`src/rtl/mem_port_arbiter_if.sv`:
```
// Request/response bundle between the core's I/D requesters, the port arbiter and one single-port BRAM.
// Ports: i_* (fetch request/response), d_* (data request/response), mem_* (BRAM command and read data).
// master: core requesters plus the BRAM (drive requests and mem_data_out); slave: the arbiter.
interface mem_port_arbiter_if #(
  parameter int DATA_WIDTH       = 32,
  parameter int ADDRESS_BITS     = 32,
  parameter int MEM_ADDRESS_BITS = 12
);
  localparam int BE_W = DATA_WIDTH / 8;

  // instruction side
  logic                        i_mem_read;
  logic [ADDRESS_BITS-1:0]     i_mem_address_in;
  logic [DATA_WIDTH-1:0]       i_mem_data_out;
  logic [ADDRESS_BITS-1:0]     i_mem_address_out;
  logic                        i_mem_valid;
  logic                        i_mem_ready;

  // data side
  logic                        d_mem_read;
  logic                        d_mem_write;
  logic [BE_W-1:0]             d_mem_byte_en;
  logic [ADDRESS_BITS-1:0]     d_mem_address_in;
  logic [DATA_WIDTH-1:0]       d_mem_data_in;
  logic [DATA_WIDTH-1:0]       d_mem_data_out;
  logic [ADDRESS_BITS-1:0]     d_mem_address_out;
  logic                        d_mem_valid;
  logic                        d_mem_ready;

  // memory side
  logic                        mem_read;
  logic                        mem_write;
  logic [BE_W-1:0]             mem_byte_en;
  logic [MEM_ADDRESS_BITS-1:0] mem_address;
  logic [DATA_WIDTH-1:0]       mem_data_in;
  logic [DATA_WIDTH-1:0]       mem_data_out;

  modport master (
    output i_mem_read, i_mem_address_in,
    input  i_mem_data_out, i_mem_address_out, i_mem_valid, i_mem_ready,
    output d_mem_read, d_mem_write, d_mem_byte_en, d_mem_address_in, d_mem_data_in,
    input  d_mem_data_out, d_mem_address_out, d_mem_valid, d_mem_ready,
    input  mem_read, mem_write, mem_byte_en, mem_address, mem_data_in,
    output mem_data_out
  );

  modport slave (
    input  i_mem_read, i_mem_address_in,
    output i_mem_data_out, i_mem_address_out, i_mem_valid, i_mem_ready,
    input  d_mem_read, d_mem_write, d_mem_byte_en, d_mem_address_in, d_mem_data_in,
    output d_mem_data_out, d_mem_address_out, d_mem_valid, d_mem_ready,
    output mem_read, mem_write, mem_byte_en, mem_address, mem_data_in,
    input  mem_data_out
  );
endinterface

```
`src/rtl/mem_port_arbiter.sv`:
```
// Round-robin sharing of one single-port BRAM between instruction fetch and data access; counts conflicts.
// Latency: accept is combinational (ready same cycle); read response valid exactly 1 cycle after accept.
// Backpressure: loser of a conflict sees ready=0 and must hold its request. Ports: clock, reset (sync, low),
// bus (slave view of mem_port_arbiter_if), conflict_count (saturating count of cycles with both requesting).
module mem_port_arbiter #(
  parameter int DATA_WIDTH       = 32,
  parameter int ADDRESS_BITS     = 32,
  parameter int MEM_ADDRESS_BITS = 12,
  parameter int COUNT_BITS       = 16
) (
  input  logic                  clock,
  input  logic                  reset,
  mem_port_arbiter_if.slave     bus,
  output logic [COUNT_BITS-1:0] conflict_count
);
  localparam int BE_W = DATA_WIDTH / 8;
  localparam int OFS  = (BE_W > 1) ? $clog2(BE_W) : 0;

  typedef enum logic {SIDE_I = 1'b0, SIDE_D = 1'b1} side_e;

  side_e                   last_grant_q, last_grant_d;
  side_e                   resp_owner_q, resp_owner_d;
  logic                    resp_valid_q, resp_valid_d;
  logic [ADDRESS_BITS-1:0] i_addr_q, i_addr_d;
  logic [ADDRESS_BITS-1:0] d_addr_q, d_addr_d;
  logic [COUNT_BITS-1:0]   count_q, count_d;

  logic i_req, d_req, d_is_write, conflict, grant_i, grant_d;

  always_comb begin
    i_req      = bus.i_mem_read;
    d_req      = bus.d_mem_read | bus.d_mem_write;
    // read+write together is a write
    d_is_write = bus.d_mem_write;
    conflict   = i_req & d_req;
    // On a conflict the side that was not served last wins; nothing is granted while in reset.
    grant_i    = reset & i_req & (~d_req | (last_grant_q == SIDE_D));
    grant_d    = reset & d_req & (~i_req | (last_grant_q == SIDE_I));
  end

  // Memory command follows the granted side combinationally.
  always_comb begin
    bus.mem_read    = 1'b0;
    bus.mem_write   = 1'b0;
    bus.mem_byte_en = '0;
    bus.mem_address = '0;
    bus.mem_data_in = '0;
    if (grant_i) begin
      bus.mem_read    = 1'b1;
      bus.mem_address = bus.i_mem_address_in[OFS +: MEM_ADDRESS_BITS];
    end else if (grant_d) begin
      bus.mem_address = bus.d_mem_address_in[OFS +: MEM_ADDRESS_BITS];
      if (d_is_write) begin
        bus.mem_write   = 1'b1;
        bus.mem_byte_en = bus.d_mem_byte_en;
        bus.mem_data_in = bus.d_mem_data_in;
      end else begin
        bus.mem_read = 1'b1;
      end
    end
  end

  always_comb begin
    last_grant_d = last_grant_q;
    resp_owner_d = resp_owner_q;
    resp_valid_d = 1'b0;
    i_addr_d     = i_addr_q;
    d_addr_d     = d_addr_q;
    count_d      = count_q;
    if (grant_i) begin
      last_grant_d = SIDE_I;
      resp_valid_d = 1'b1;
      resp_owner_d = SIDE_I;
      i_addr_d     = bus.i_mem_address_in;
    end else if (grant_d) begin
      last_grant_d = SIDE_D;
      if (!d_is_write) begin
        resp_valid_d = 1'b1;
        resp_owner_d = SIDE_D;
        d_addr_d     = bus.d_mem_address_in;
      end
    end
    if (conflict && (count_q != {COUNT_BITS{1'b1}})) begin
      count_d = count_q + COUNT_BITS'(1);
    end
  end

  always_ff @(posedge clock) begin
    if (!reset) begin
      last_grant_q <= SIDE_I;
      resp_owner_q <= SIDE_I;
      resp_valid_q <= 1'b0;
      i_addr_q     <= '0;
      d_addr_q     <= '0;
      count_q      <= '0;
    end else begin
      last_grant_q <= last_grant_d;
      resp_owner_q <= resp_owner_d;
      resp_valid_q <= resp_valid_d;
      i_addr_q     <= i_addr_d;
      d_addr_q     <= d_addr_d;
      count_q      <= count_d;
    end
  end

  assign bus.i_mem_ready       = grant_i;
  assign bus.d_mem_ready       = grant_d;
  // Gating with reset suppresses a response whose accept was followed by reset.
  assign bus.i_mem_valid       = reset & resp_valid_q & (resp_owner_q == SIDE_I);
  assign bus.d_mem_valid       = reset & resp_valid_q & (resp_owner_q == SIDE_D);
  assign bus.i_mem_address_out = i_addr_q;
  assign bus.d_mem_address_out = d_addr_q;
  assign bus.i_mem_data_out    = bus.mem_data_out;
  assign bus.d_mem_data_out    = bus.mem_data_out;
  assign conflict_count        = count_q;
endmodule

```
`src/flat_wrapper.sv`:
```
// flat-port wrapper written by rule: the top's interface ports become plain ports
module mem_port_arbiter_flat 
#(
  parameter int DATA_WIDTH       = 32,
  parameter int ADDRESS_BITS     = 32,
  parameter int MEM_ADDRESS_BITS = 12,
  parameter int COUNT_BITS       = 16
)
  (clock, reset, conflict_count, bus_i_mem_read, bus_i_mem_address_in, bus_i_mem_data_out, bus_i_mem_address_out, bus_i_mem_valid, bus_i_mem_ready, bus_d_mem_read, bus_d_mem_write, bus_d_mem_byte_en, bus_d_mem_address_in, bus_d_mem_data_in, bus_d_mem_data_out, bus_d_mem_address_out, bus_d_mem_valid, bus_d_mem_ready, bus_mem_read, bus_mem_write, bus_mem_byte_en, bus_mem_address, bus_mem_data_in, bus_mem_data_out);
  mem_port_arbiter_if #(.DATA_WIDTH(DATA_WIDTH), .ADDRESS_BITS(ADDRESS_BITS), .MEM_ADDRESS_BITS(MEM_ADDRESS_BITS)) bus_i ();
  input  logic clock;
  input  logic reset;
  output logic [COUNT_BITS-1:0] conflict_count;
  input wire logic [$bits(bus_i.i_mem_read)-1:0] bus_i_mem_read;
  input wire logic [$bits(bus_i.i_mem_address_in)-1:0] bus_i_mem_address_in;
  output wire logic [$bits(bus_i.i_mem_data_out)-1:0] bus_i_mem_data_out;
  output wire logic [$bits(bus_i.i_mem_address_out)-1:0] bus_i_mem_address_out;
  output wire logic [$bits(bus_i.i_mem_valid)-1:0] bus_i_mem_valid;
  output wire logic [$bits(bus_i.i_mem_ready)-1:0] bus_i_mem_ready;
  input wire logic [$bits(bus_i.d_mem_read)-1:0] bus_d_mem_read;
  input wire logic [$bits(bus_i.d_mem_write)-1:0] bus_d_mem_write;
  input wire logic [$bits(bus_i.d_mem_byte_en)-1:0] bus_d_mem_byte_en;
  input wire logic [$bits(bus_i.d_mem_address_in)-1:0] bus_d_mem_address_in;
  input wire logic [$bits(bus_i.d_mem_data_in)-1:0] bus_d_mem_data_in;
  output wire logic [$bits(bus_i.d_mem_data_out)-1:0] bus_d_mem_data_out;
  output wire logic [$bits(bus_i.d_mem_address_out)-1:0] bus_d_mem_address_out;
  output wire logic [$bits(bus_i.d_mem_valid)-1:0] bus_d_mem_valid;
  output wire logic [$bits(bus_i.d_mem_ready)-1:0] bus_d_mem_ready;
  output wire logic [$bits(bus_i.mem_read)-1:0] bus_mem_read;
  output wire logic [$bits(bus_i.mem_write)-1:0] bus_mem_write;
  output wire logic [$bits(bus_i.mem_byte_en)-1:0] bus_mem_byte_en;
  output wire logic [$bits(bus_i.mem_address)-1:0] bus_mem_address;
  output wire logic [$bits(bus_i.mem_data_in)-1:0] bus_mem_data_in;
  input wire logic [$bits(bus_i.mem_data_out)-1:0] bus_mem_data_out;
  assign bus_i.i_mem_read = bus_i_mem_read;
  assign bus_i.i_mem_address_in = bus_i_mem_address_in;
  assign bus_i_mem_data_out = bus_i.i_mem_data_out;
  assign bus_i_mem_address_out = bus_i.i_mem_address_out;
  assign bus_i_mem_valid = bus_i.i_mem_valid;
  assign bus_i_mem_ready = bus_i.i_mem_ready;
  assign bus_i.d_mem_read = bus_d_mem_read;
  assign bus_i.d_mem_write = bus_d_mem_write;
  assign bus_i.d_mem_byte_en = bus_d_mem_byte_en;
  assign bus_i.d_mem_address_in = bus_d_mem_address_in;
  assign bus_i.d_mem_data_in = bus_d_mem_data_in;
  assign bus_d_mem_data_out = bus_i.d_mem_data_out;
  assign bus_d_mem_address_out = bus_i.d_mem_address_out;
  assign bus_d_mem_valid = bus_i.d_mem_valid;
  assign bus_d_mem_ready = bus_i.d_mem_ready;
  assign bus_mem_read = bus_i.mem_read;
  assign bus_mem_write = bus_i.mem_write;
  assign bus_mem_byte_en = bus_i.mem_byte_en;
  assign bus_mem_address = bus_i.mem_address;
  assign bus_mem_data_in = bus_i.mem_data_in;
  assign bus_i.mem_data_out = bus_mem_data_out;
  mem_port_arbiter #(.DATA_WIDTH(DATA_WIDTH), .ADDRESS_BITS(ADDRESS_BITS), .MEM_ADDRESS_BITS(MEM_ADDRESS_BITS), .COUNT_BITS(COUNT_BITS)) u_core (.clock(clock), .reset(reset), .bus(bus_i), .conflict_count(conflict_count));
endmodule
```
`config.mk`:
```
export PLATFORM = asap7
export DESIGN_NAME = mem_port_arbiter_flat
export DESIGN_NICKNAME = d
export VERILOG_FILES = /design/src/rtl/mem_port_arbiter_if.sv /design/src/rtl/mem_port_arbiter.sv /design/src/flat_wrapper.sv
export SDC_FILE = /design/constraint.sdc
export NUM_CORES = 1
export LEC_CHECK = 0
export BUFFER_PORTS_ARGS = -buffer_cell BUFx2_ASAP7_75t_R
export CORE_MARGIN = 0.75
export CORE_UTILIZATION = 42
export CORNER = BC
export DETAILED_ROUTE_END_ITERATION = 7
export PLACE_DENSITY = 0.8
export SETUP_SLACK_MARGIN = 50.0
export SYNTH_ARGS = -nofsm -noshare
export SYNTH_HDL_FRONTEND = slang
export SYNTH_SLANG_ARGS = --single-unit
```
`constraint.sdc`:
```
# times in ps, capacitances in fF
create_clock -name clock -period 690 [get_ports clock]
set_input_delay 207 -clock clock [delete_from_list [all_inputs] [get_ports clock]]
set_output_delay 207 -clock clock [all_outputs]
set_load 2 [all_outputs]
```
==> run_results.csv, run 1 <==
group,metric,value,unit
run_status,status,"completed",
placed_design,preCtsSetupSlack,99.2,ps
clocking,cts_htree_levels,3,
yosys,synth.top_cells.by_count,"BUFx2, INVx1, DFFHQNx1",
yosys,ys_types,28,
routing,wire_per_inst,2.00,um
final_layout,diodes,0,
final_layout,seq_area,24.2,um^2
setup_path,reg2reg_slack,414,ps
timing,final.setup_skew,2.73,ps
yosys,synth_nets,646,
yosys,synthArstFlopShare,0,%
global_route,grt_use_total,10.0,%
setup_path,startpoint,"bus_d_mem_read",
clocking,postCtsHoldBufs,0,
timing,rsz0062_at_grt,"false",
routing,dr_total_vias,5206,
routing,wl,1510,um
yosys,yosys-top-cells-area,"DFFHQNx1, BUFx2, AND3x1",
timing,setup_violations,0,
placed_design,place_area,72.6,um^2
timing,max-slew-margin-rel,45.5,%
power_and_ir_drop,vdd_drop_max,2340,uV
power_and_ir_drop,power_density,5360,nW/um^2
die,num_io_pins,335,
yosys,ys.flop_type,"DFFHQNx1",
timing,finalHoldViolations,0,
timing,post-route-period-util,85.8,%
clocking,numClockSinks,83,
final_layout,syn_to_final_growth,25.0,%
final_layout,final_area,74.3,um^2
clocking,cts_setup_buffers,0,
setup_path,reg2regPathDepth,5,
placed_design,routabilityCongestion,0.617,
setup_path,criticalPathCategory,"primary input to output pin",
final_layout,fin_nets,802,
setup_path,cp_slowest_cell,"INVx1",
final_layout,multi_input_area,24.1,um^2
global_route,overflow,0,
job,maxCapViolCount,0,
die,die_w,13.4,um
routing,via_per_inst,6.89,
yosys,synthXorXnorAreaFrac,0.834,%
timing,period_needed,592,ps
final_layout,fillCellCount,669,
yosys,synth_comb_area_leader,"compound AO/OA/AOI/OAI gates",
routing,drc,0,
die,fp.dieH,13.4,um
clocking,clk_pin_slew,19,ps
yosys,yosys.area_share.simple,16.2,%
setup_path,timing.rr.end,"u_core.bus.d_mem_address_out[25]",
clocking,cts_tree,"built",
yosys,synth_fa_ha_area_share,0,%
clocking,root_buffer,"BUFx4",
yosys,avgSynthCellArea,0.117,um^2
clocking,clockBufferDepth,2,
timing,fmax,1.69,GHz
placed_design,io_buffers,238,
yosys,synth_compound_area_share,23.6,%
yosys,synth_top_area_share,40.7,%
yosys,synth_top_area_cell,"DFFHQNx1",
yosys,netlist_area,59.4,um^2
timing,tns,0,ps
die,dieArea,179,um^2
routing,drtPass1Iterations,4,
setup_path,end_kind,"output pin",
die,rows,43,
timing,hold_slack,38.7,ps
setup_path,timing.critical_path.required,483,ps
setup_path,critPathArrivalTime,385,ps
worst_hold_path,hold_end,"u_core.resp_owner_q",
setup_path,reg2reg_from,"u_core.last_grant_q",
clocking,cts_buffers,9,
timing,slew_viol_final,0,
power_and_ir_drop,totalPowerFinal,398,uW
yosys,ys_seq_area_share,40.7,%
clocking,cts_resized,0,
final_layout,drive_gt1_share,47.6,%
worst_hold_path,hp-class,"flip-flop to flip-flop",
power_and_ir_drop,leakagePower,45.5,nW
setup_path,cp_common_cell,"BUFx2",
yosys,yosys_register_bits,83,
die,initial_core_util,43.1,%
timing,setup_ws,97.7,ps
setup_path,path_cells,"BUFx2 > OR2x2 > AO21x1 > INVx1 > BUFx3 > BUFx2",
routing,drtIter0Drc,77,
global_route,grt_max_degree,68,
setup_path,critPathLaunchType,"primary input",
timing,tightest_slew,175,ps
setup_path,cpPeakStageDelay,46,ps
setup_path,crit_fanout,27,
clocking,clock_latency,48,ps
yosys,syn_inst,509,
yosys,yosys_warnings,1,
die,core_area,138,um^2
routing,ant_nets,0,
yosys,synthMostInstantiatedCell,"BUFx2",
global_route,grt_pass1_wl,2290,um
worst_hold_path,whs_path_depth,1,
placed_design,dp_hpwl,1150,um
worst_hold_path,hold_start,"u_core.resp_owner_q",
global_route,grt_pass1_vias,5062,
-- cell type report --
type | count | area share (%)
sequential | 83 | 32.6
clock buffer | 11 | 1.65
timing repair buffer | 244 | 24.1
multi-input combinational | 238 | 32.5
tap | 86 | 3.38
inverter | 89 | 5.24
clock inverter | 5 | 0.589
-- layout by cell type, fill, tap and decap left out, types with 5 or more instances in the layout --
| master | Yosys | final |
|---|---|---|
| AND2x2 | 5 | 5 |
| NAND2x1 | 6 | 6 |
| BUFx3 | 0 | 6 |
| AO32x1 | 12 | 12 |
| OAI21x1 | 6 | 6 |
| AND3x1 | 62 | 62 |
| OR3x1 | 6 | 6 |
| AO21x1 | 56 | 56 |
| OR2x2 | 6 | 6 |
| DFFHQNx1 | 83 | 83 |
| BUFx4 | 0 | 9 |
| AO22x1 | 12 | 12 |
| BUFx2 | 99 | 239 |
| OA211x2 | 36 | 36 |
| INVx1 | 89 | 89 |
-- worst max-delay path, delay by kind of cell --
| family | cells | cell delay (ps) |
|---|---|---|
| buffers and inverters | 4 | 119 |
| AND/OR/NAND/NOR | 1 | 28 |
| AO/OA/AOI/OAI | 1 | 22 |
-- routing by layer --
metal	part of all wire, %	wire length, um	GRT usage (%)	vias to the layer above
M6	0.53	8	0.615	0
M3	44	672	19.3	450
M7	0	0	0	-
M2	34	515	19.1	2572
M1	-	-	-	1956
M4	14	205	5.62	201
M5	7.2	109	5.07	27
-- power by group --
group / total, mW / switching, mW / internal (mW)
combinational: 0.0869 / 0.0432 / 0.0437
clock: 0.114 / 0.0665 / 0.0476
sequential: 0.197 / 0.00333 / 0.194
-- worst max-delay path by stage --
stage	endpoint	slack, ps
6_report	bus_i_mem_ready	98
5_1_grt	bus_i_mem_ready	89
4_1_cts	bus_i_mem_ready	99
3_5_place_dp	bus_i_mem_ready	99
3_3_place_gp	bus_i_mem_ready	99
2_1_floorplan	bus_mem_read	164
-- flip-flops by register name, indices dropped and copies added (netlist names) --
| register | count |
|---|---|
| u_core.conflict_count | 16 |
| u_core.bus.d_mem_address_out | 32 |
| u_core.last_grant_q | 1 |
| u_core.bus.i_mem_address_out | 32 |
| u_core.resp_owner_q | 1 |
| u_core.resp_valid_q | 1 |
-- metrics by stage --
stage | std cells | util (%)
floorplan | 509 | -
global placement | 740 | 52.6
detailed placement | 740 | 52.6
CTS | 756 | 53.8
global route | 756 | 53.8
finish | 756 | 53.8
-- logic make-up (layout without fill, tap and decap cells) --
family | after synthesis | in the layout
XOR/XNOR | 3 | 3
flip-flops | 83 | 83
AND/OR/NAND/NOR | 103 | 103
buffers and inverters | 188 | 349
AO/OA/AOI/OAI | 132 | 132
No activity file was read; power rests on OpenSTA's default activity.
==> run 2: changes to the inputs <==
Settings changed: BUFFER_PORTS_ARGS -buffer_cell BUFx2_ASAP7_75t_R to default, DONT_BUFFER_PORTS from default to 1, PLACE_DENSITY 0.8 to default.
==> run 2 against run 1 <==
Utilization shrank 12 points; register-to-register slack improved by 5 ps; clock-buffer cell count up 2; worst hold slack got worse by 0.40 ps; clock skew barely moved; first-iteration DRC count grew 110%; critical path type unchanged.
==> run_results.csv, run 2 (synthesis results as in run 1) <==
group,metric,value,unit
routing,route.m4.wl,249,um
die,num_io_pins,335,
final_layout,fillCellCount,686,
power_and_ir_drop,power_density,6740,nW/um^2
setup_path,cpPeakStageDelay,63,ps
clocking,numClockSinks,83,
placed_design,place_inst,500,
power_and_ir_drop,vdd_drop_max,2190,uV
routing,wl,1470,um
clocking,cts_buffers,9,
clocking,root_buffer,"BUFx4",
die,dieArea,179,um^2
routing,wire_per_inst,2.85,um
final_layout,final_cell_mix,"INVx1, DFFHQNx1, AND3x1",
final_layout,final_cells,516,
global_route,grt_pass1_vias,3806,
global_route,grt_use_total,9.64,%
setup_path,critPathLaunchType,"primary input",
timing,finalHoldViolations,0,
setup_path,critPathArrivalTime,392,ps
routing,top_layer_used,"M6",
clocking,cts_resized,0,
setup_path,path_cells,"OR2x2 > AO21x1 > INVx1 > AO32x1",
clocking,clock_latency,48,ps
clocking,cts_setup_buffers,0,
timing,setup_ws,91.2,ps
routing,dr_total_vias,4225,
timing,period_needed,599,ps
routing,via_per_inst,8.19,
timing,rsz0062_at_grt,"false",
die,core_area,138,um^2
placed_design,preCtsSetupSlack,105,ps
worst_hold_path,hold_start,"u_core.resp_owner_q",
timing,tightest_slew,170,ps
setup_path,timing.critical_path.required,483,ps
final_layout,multi_input_area,24.1,um^2
setup_path,path_buf_inv,1,
timing,slew_viol_final,0,
final_layout,diodes,0,
final_layout,syn_to_final_growth,-3.51,%
setup_path,cp_top_family,"compound AO/OA/AOI/OAI gates",
global_route,grt_max_degree,70,
setup_path,reg2reg_from,"u_core.last_grant_q",
power_and_ir_drop,totalPowerFinal,386,uW
setup_path,criticalPathCategory,"primary input to output pin",
die,die_w,13.4,um
die,initial_core_util,43.1,%
final_layout,seq_area,24.2,um^2
routing,m3RoutedLength,591,um
routing,ant_nets,0,
clocking,clk_pin_slew,19,ps
timing,tns,0,ps
placed_design,io_buffers,0,
global_route,overflow,0,
global_route,grt_pass1_wl,2140,um
setup_path,cp_slowest_cell,"INVx1",
timing,fmax,1.67,GHz
clocking,postCtsHoldBufs,0,
setup_path,end_kind,"output pin",
timing,max-slew-margin-rel,47.0,%
job,maxCapViolCount,0,
setup_path,crit_fanout,40,
routing,drtIter0Drc,164,
clocking,cts_htree_levels,3,
routing,drc,0,
routing,drtPass1Iterations,2,
timing,setup_violations,0,
final_layout,drive_gt1_share,18.4,%
final_layout,fin_nets,562,
run_status,status,"completed",
placed_design,dp_hpwl,1090,um
die,rows,43,
clocking,cts_tree,"built",
placed_design,routabilityCongestion,0.629,
setup_path,startpoint,"bus_d_mem_write",
timing,post-route-period-util,86.8,%
final_layout,mostFrequentLayoutCell,"INVx1",
timing,final.setup_skew,2.78,ps
worst_hold_path,hp-class,"flip-flop to flip-flop",
clocking,clockBufferDepth,2,
power_and_ir_drop,leakagePower,33.7,nW
die,fp.dieH,13.4,um
routing,wl_m2,474,um
timing,hold_slack,38.3,ps
==> run 2: cell count changes in the layout (fill, tap and decap cells not counted), sizes merged <==
| cell | before | now |
|---|---|---|
| BUF | 255 | 17 |
| INV | 94 | 91 |
| CKINVDC | 0 | 1 |
==> run 2: final cells by class <==
type	count	area share (%)
clock buffers	13	3.10
clock inverters	3	0.864
inverters	89	6.79
multi-input cells	238	42.1
flip-flops and latches	83	42.2
well taps	86	4.37
repair buffers	4	0.610
==> run 2: worst reg2reg max path: cells and delay by family, from the launching register on <==
kind / cells / stage delay, ps
flops: 1 / 40
simple gates: 2 / 155
compound gates: 2 / 56
buf+inv: 1 / 13
==> run 2: where the power goes <==
part	total (mW)	switching [mW]	internal [mW]
combinational	0.0522	0.0312	0.0210
sequential	0.197	0.00332	0.194
clock	0.137	0.0681	0.0688
total	0.386	0.103	0.284
==> run 2: final timing paths <==
path              cells after the start  slack (ps)                               end
setup / recovery                      4          91                bus_mem_address[1]
hold / removal                        1          38               u_core.resp_owner_q
setup reg to reg                      5         418  u_core.bus.d_mem_address_out[30]
hold reg to reg                       1          38               u_core.resp_owner_q
==> run 2: metal layers <==
metal,track usage [%],vias up
M7,0,-
M6,0.181,0
M5,6.38,12
M4,6.47,219
M3,16.6,454
M2,18.7,2064
M1,-,1476
==> run 2: stage by stage <==
step / instance area (um^2) / utilization, %
2_1_floorplan: 59.4 / -
3_3_place_gp: 55.1 / 39.9
3_5_place_dp: 55.1 / 39.9
4_1_cts: 57.3 / 41.6
5_1_grt: 57.3 / 41.6
6_report: 57.3 / 41.6
==> run 3: changes to the inputs <==
Clock period 690 ps to 620 ps, I/O delays scaled along.
==> run 3 against run 2 <==
Via count is 1.8% lower; critical path type unchanged; clock-buffer cell count is 1 lower; highest routed layer unchanged; register-to-register slack worse by 71 ps; global-route usage hardly changed; cell count is 0.19% higher; worst hold slack hardly changed; sequential cell count stayed put; critical endpoint is now bus_mem_data_in[28]; first-iteration DRC count is 4.3% lower; sequential power is 11% higher.
==> run_results.csv, run 3 (synthesis results as in run 1) <==
group,metric,value,unit
run_status,status,"completed",
routing,wire_per_inst,2.84,um
timing,post-route-period-util,87.8,%
global_route,grt_pass1_wl,2140,um
routing,via_per_inst,8.03,
setup_path,timing.critical_path.required,434,ps
placed_design,io_buffers,0,
setup_path,end_kind,"output pin",
clocking,cts_htree_levels,3,
clocking,cts_setup_buffers,0,
timing,rsz0062_at_grt,"false",
timing,period_needed,544,ps
clocking,cts_buffers,9,
routing,ant_nets,0,
placed_design,dp_hpwl,1110,um
power_and_ir_drop,p_sw,114,uW
power_and_ir_drop,power_density,7180,nW/um^2
final_layout,multi_input_area,24.1,um^2
routing,drc,0,
placed_design,place_area,55.2,um^2
final_layout,mostFrequentLayoutCell,"INVx1",
die,initial_core_util,43.1,%
final_layout,fin_nets,563,
routing,drtIter0Drc,157,
placed_design,routabilityCongestion,0.638,
power_and_ir_drop,power.share.clock,32.3,%
worst_hold_path,hp-class,"flip-flop to flip-flop",
timing,tightest_slew,171,ps
timing,max-slew-margin-rel,46.5,%
timing,finalHoldViolations,0,
clocking,cts_resized,0,
clocking,numClockSinks,83,
final_layout,final_area,57.1,um^2
clocking,root_buffer,"BUFx4",
die,num_io_pins,335,
power_and_ir_drop,power_frac_seq,53.5,%
final_layout,syn_to_final_growth,-3.93,%
power_and_ir_drop,vdd_drop_max,2320,uV
setup_path,criticalPathCategory,"primary input to output pin",
final_layout,drive_gt1_share,18.6,%
global_route,grt_use_total,9.68,%
routing,dr_total_vias,4151,
clocking,clk_pin_slew,19,ps
clocking,postCtsHoldBufs,0,
power_and_ir_drop,leakagePower,33.4,nW
clocking,clockBufferDepth,2,
job,maxCapViolCount,0,
setup_path,critPathArrivalTime,358,ps
global_route,grt_pass1_vias,3858,
clocking,clock_latency,48,ps
global_route,overflow,0,
timing,setup_violations,0,
routing,wl,1470,um
power_and_ir_drop,internal_power,296,uW
timing,fmax,1.84,GHz
setup_path,crit_fanout,69,
timing,final.setup_skew,3.15,ps
die,die_w,13.4,um
global_route,grt_max_degree,70,
timing,tns,0,ps
final_layout,diodes,0,
routing,drtPass1Iterations,3,
die,core_area,138,um^2
clocking,cts_tree,"built",
final_layout,seq_area,24.2,um^2
power_and_ir_drop,switching_share,27.9,%
power_and_ir_drop,combPwrFrac,14.2,%
final_layout,fillCellCount,668,
die,fp.dieH,13.4,um
die,dieArea,179,um^2
setup_path,critPathLaunchType,"primary input",
final_layout,final_cell_mix,"INVx1, DFFHQNx1, AND3x1",
die,rows,43,
timing,slew_viol_final,0,
## run 3: cell count changes in the layout (fill, tap and decap cells not counted), sizes merged
cell / previous run / this run
INV: 91 / 92
## run 3: area by class of cell
| class | count | area share (%) |
|---|---|---|
| Clock inverter | 4 | 1.05 |
| Inverter | 89 | 6.82 |
| Timing Repair Buffer | 5 | 0.766 |
| Multi-Input combinational cell | 238 | 42.2 |
| Sequential cell | 83 | 42.4 |
| Tap cell | 86 | 4.39 |
| Clock buffer | 12 | 2.35 |
## run 3: worst max-delay path: stages
cell and delay, ps:
INVx1 34, AOI21x1 25, BUFx3 33, AND3x1 31
## run 3: power groups by stage
stage	clock network, mW	logic (mW)	registers (mW)
floorplan	0	0.0721	0.227
global placement	0	0.0579	0.227
detailed placement	0	0.0582	0.227
CTS	0.135	0.0584	0.219
global route	0.141	0.0607	0.220
finish	0.132	0.0581	0.219
## run 3: per-layer routing
| metal | vias up | global-route usage [%] | routed length (um) |
|---|---|---|---|
| M1 | 1478 | - | - |
| M2 | 2022 | 17.7 | 465 |
| M3 | 419 | 17.2 | 599 |
| M4 | 217 | 6.65 | 239 |
| M5 | 15 | 6.67 | 163 |
| M6 | 0 | 0.181 | 2 |
| M7 | - | 0 | 0 |
## run 3: per-stage QoR
step | total power, mW | instances | hold slack, ps | setup slack [ps] | util, %
6_report | 0.410 | 517 | 38.3 | 75.9 | 41.4
5_1_grt | 0.421 | 517 | 40.1 | 83.2 | 41.4
4_1_cts | 0.413 | 517 | 38.8 | 99.6 | 41.4
3_5_place_dp | 0.285 | 501 | 38.9 | 98.8 | 40.0
3_3_place_gp | 0.285 | 501 | 38.2 | 103 | 40.0
2_1_floorplan | 0.299 | 509 | 37.1 | 136 | -
## run 3: worst paths after layout
kind	endpoint	depth (start not counted)	slack (ps)	start
min	u_core.resp_owner_q	1	38	u_core.resp_owner_q
min reg2reg	u_core.resp_owner_q	1	38	u_core.resp_owner_q
max	bus_mem_data_in[28]	4	76	reset
max reg2reg	u_core.bus.d_mem_address_out[6]	6	348	u_core.last_grant_q
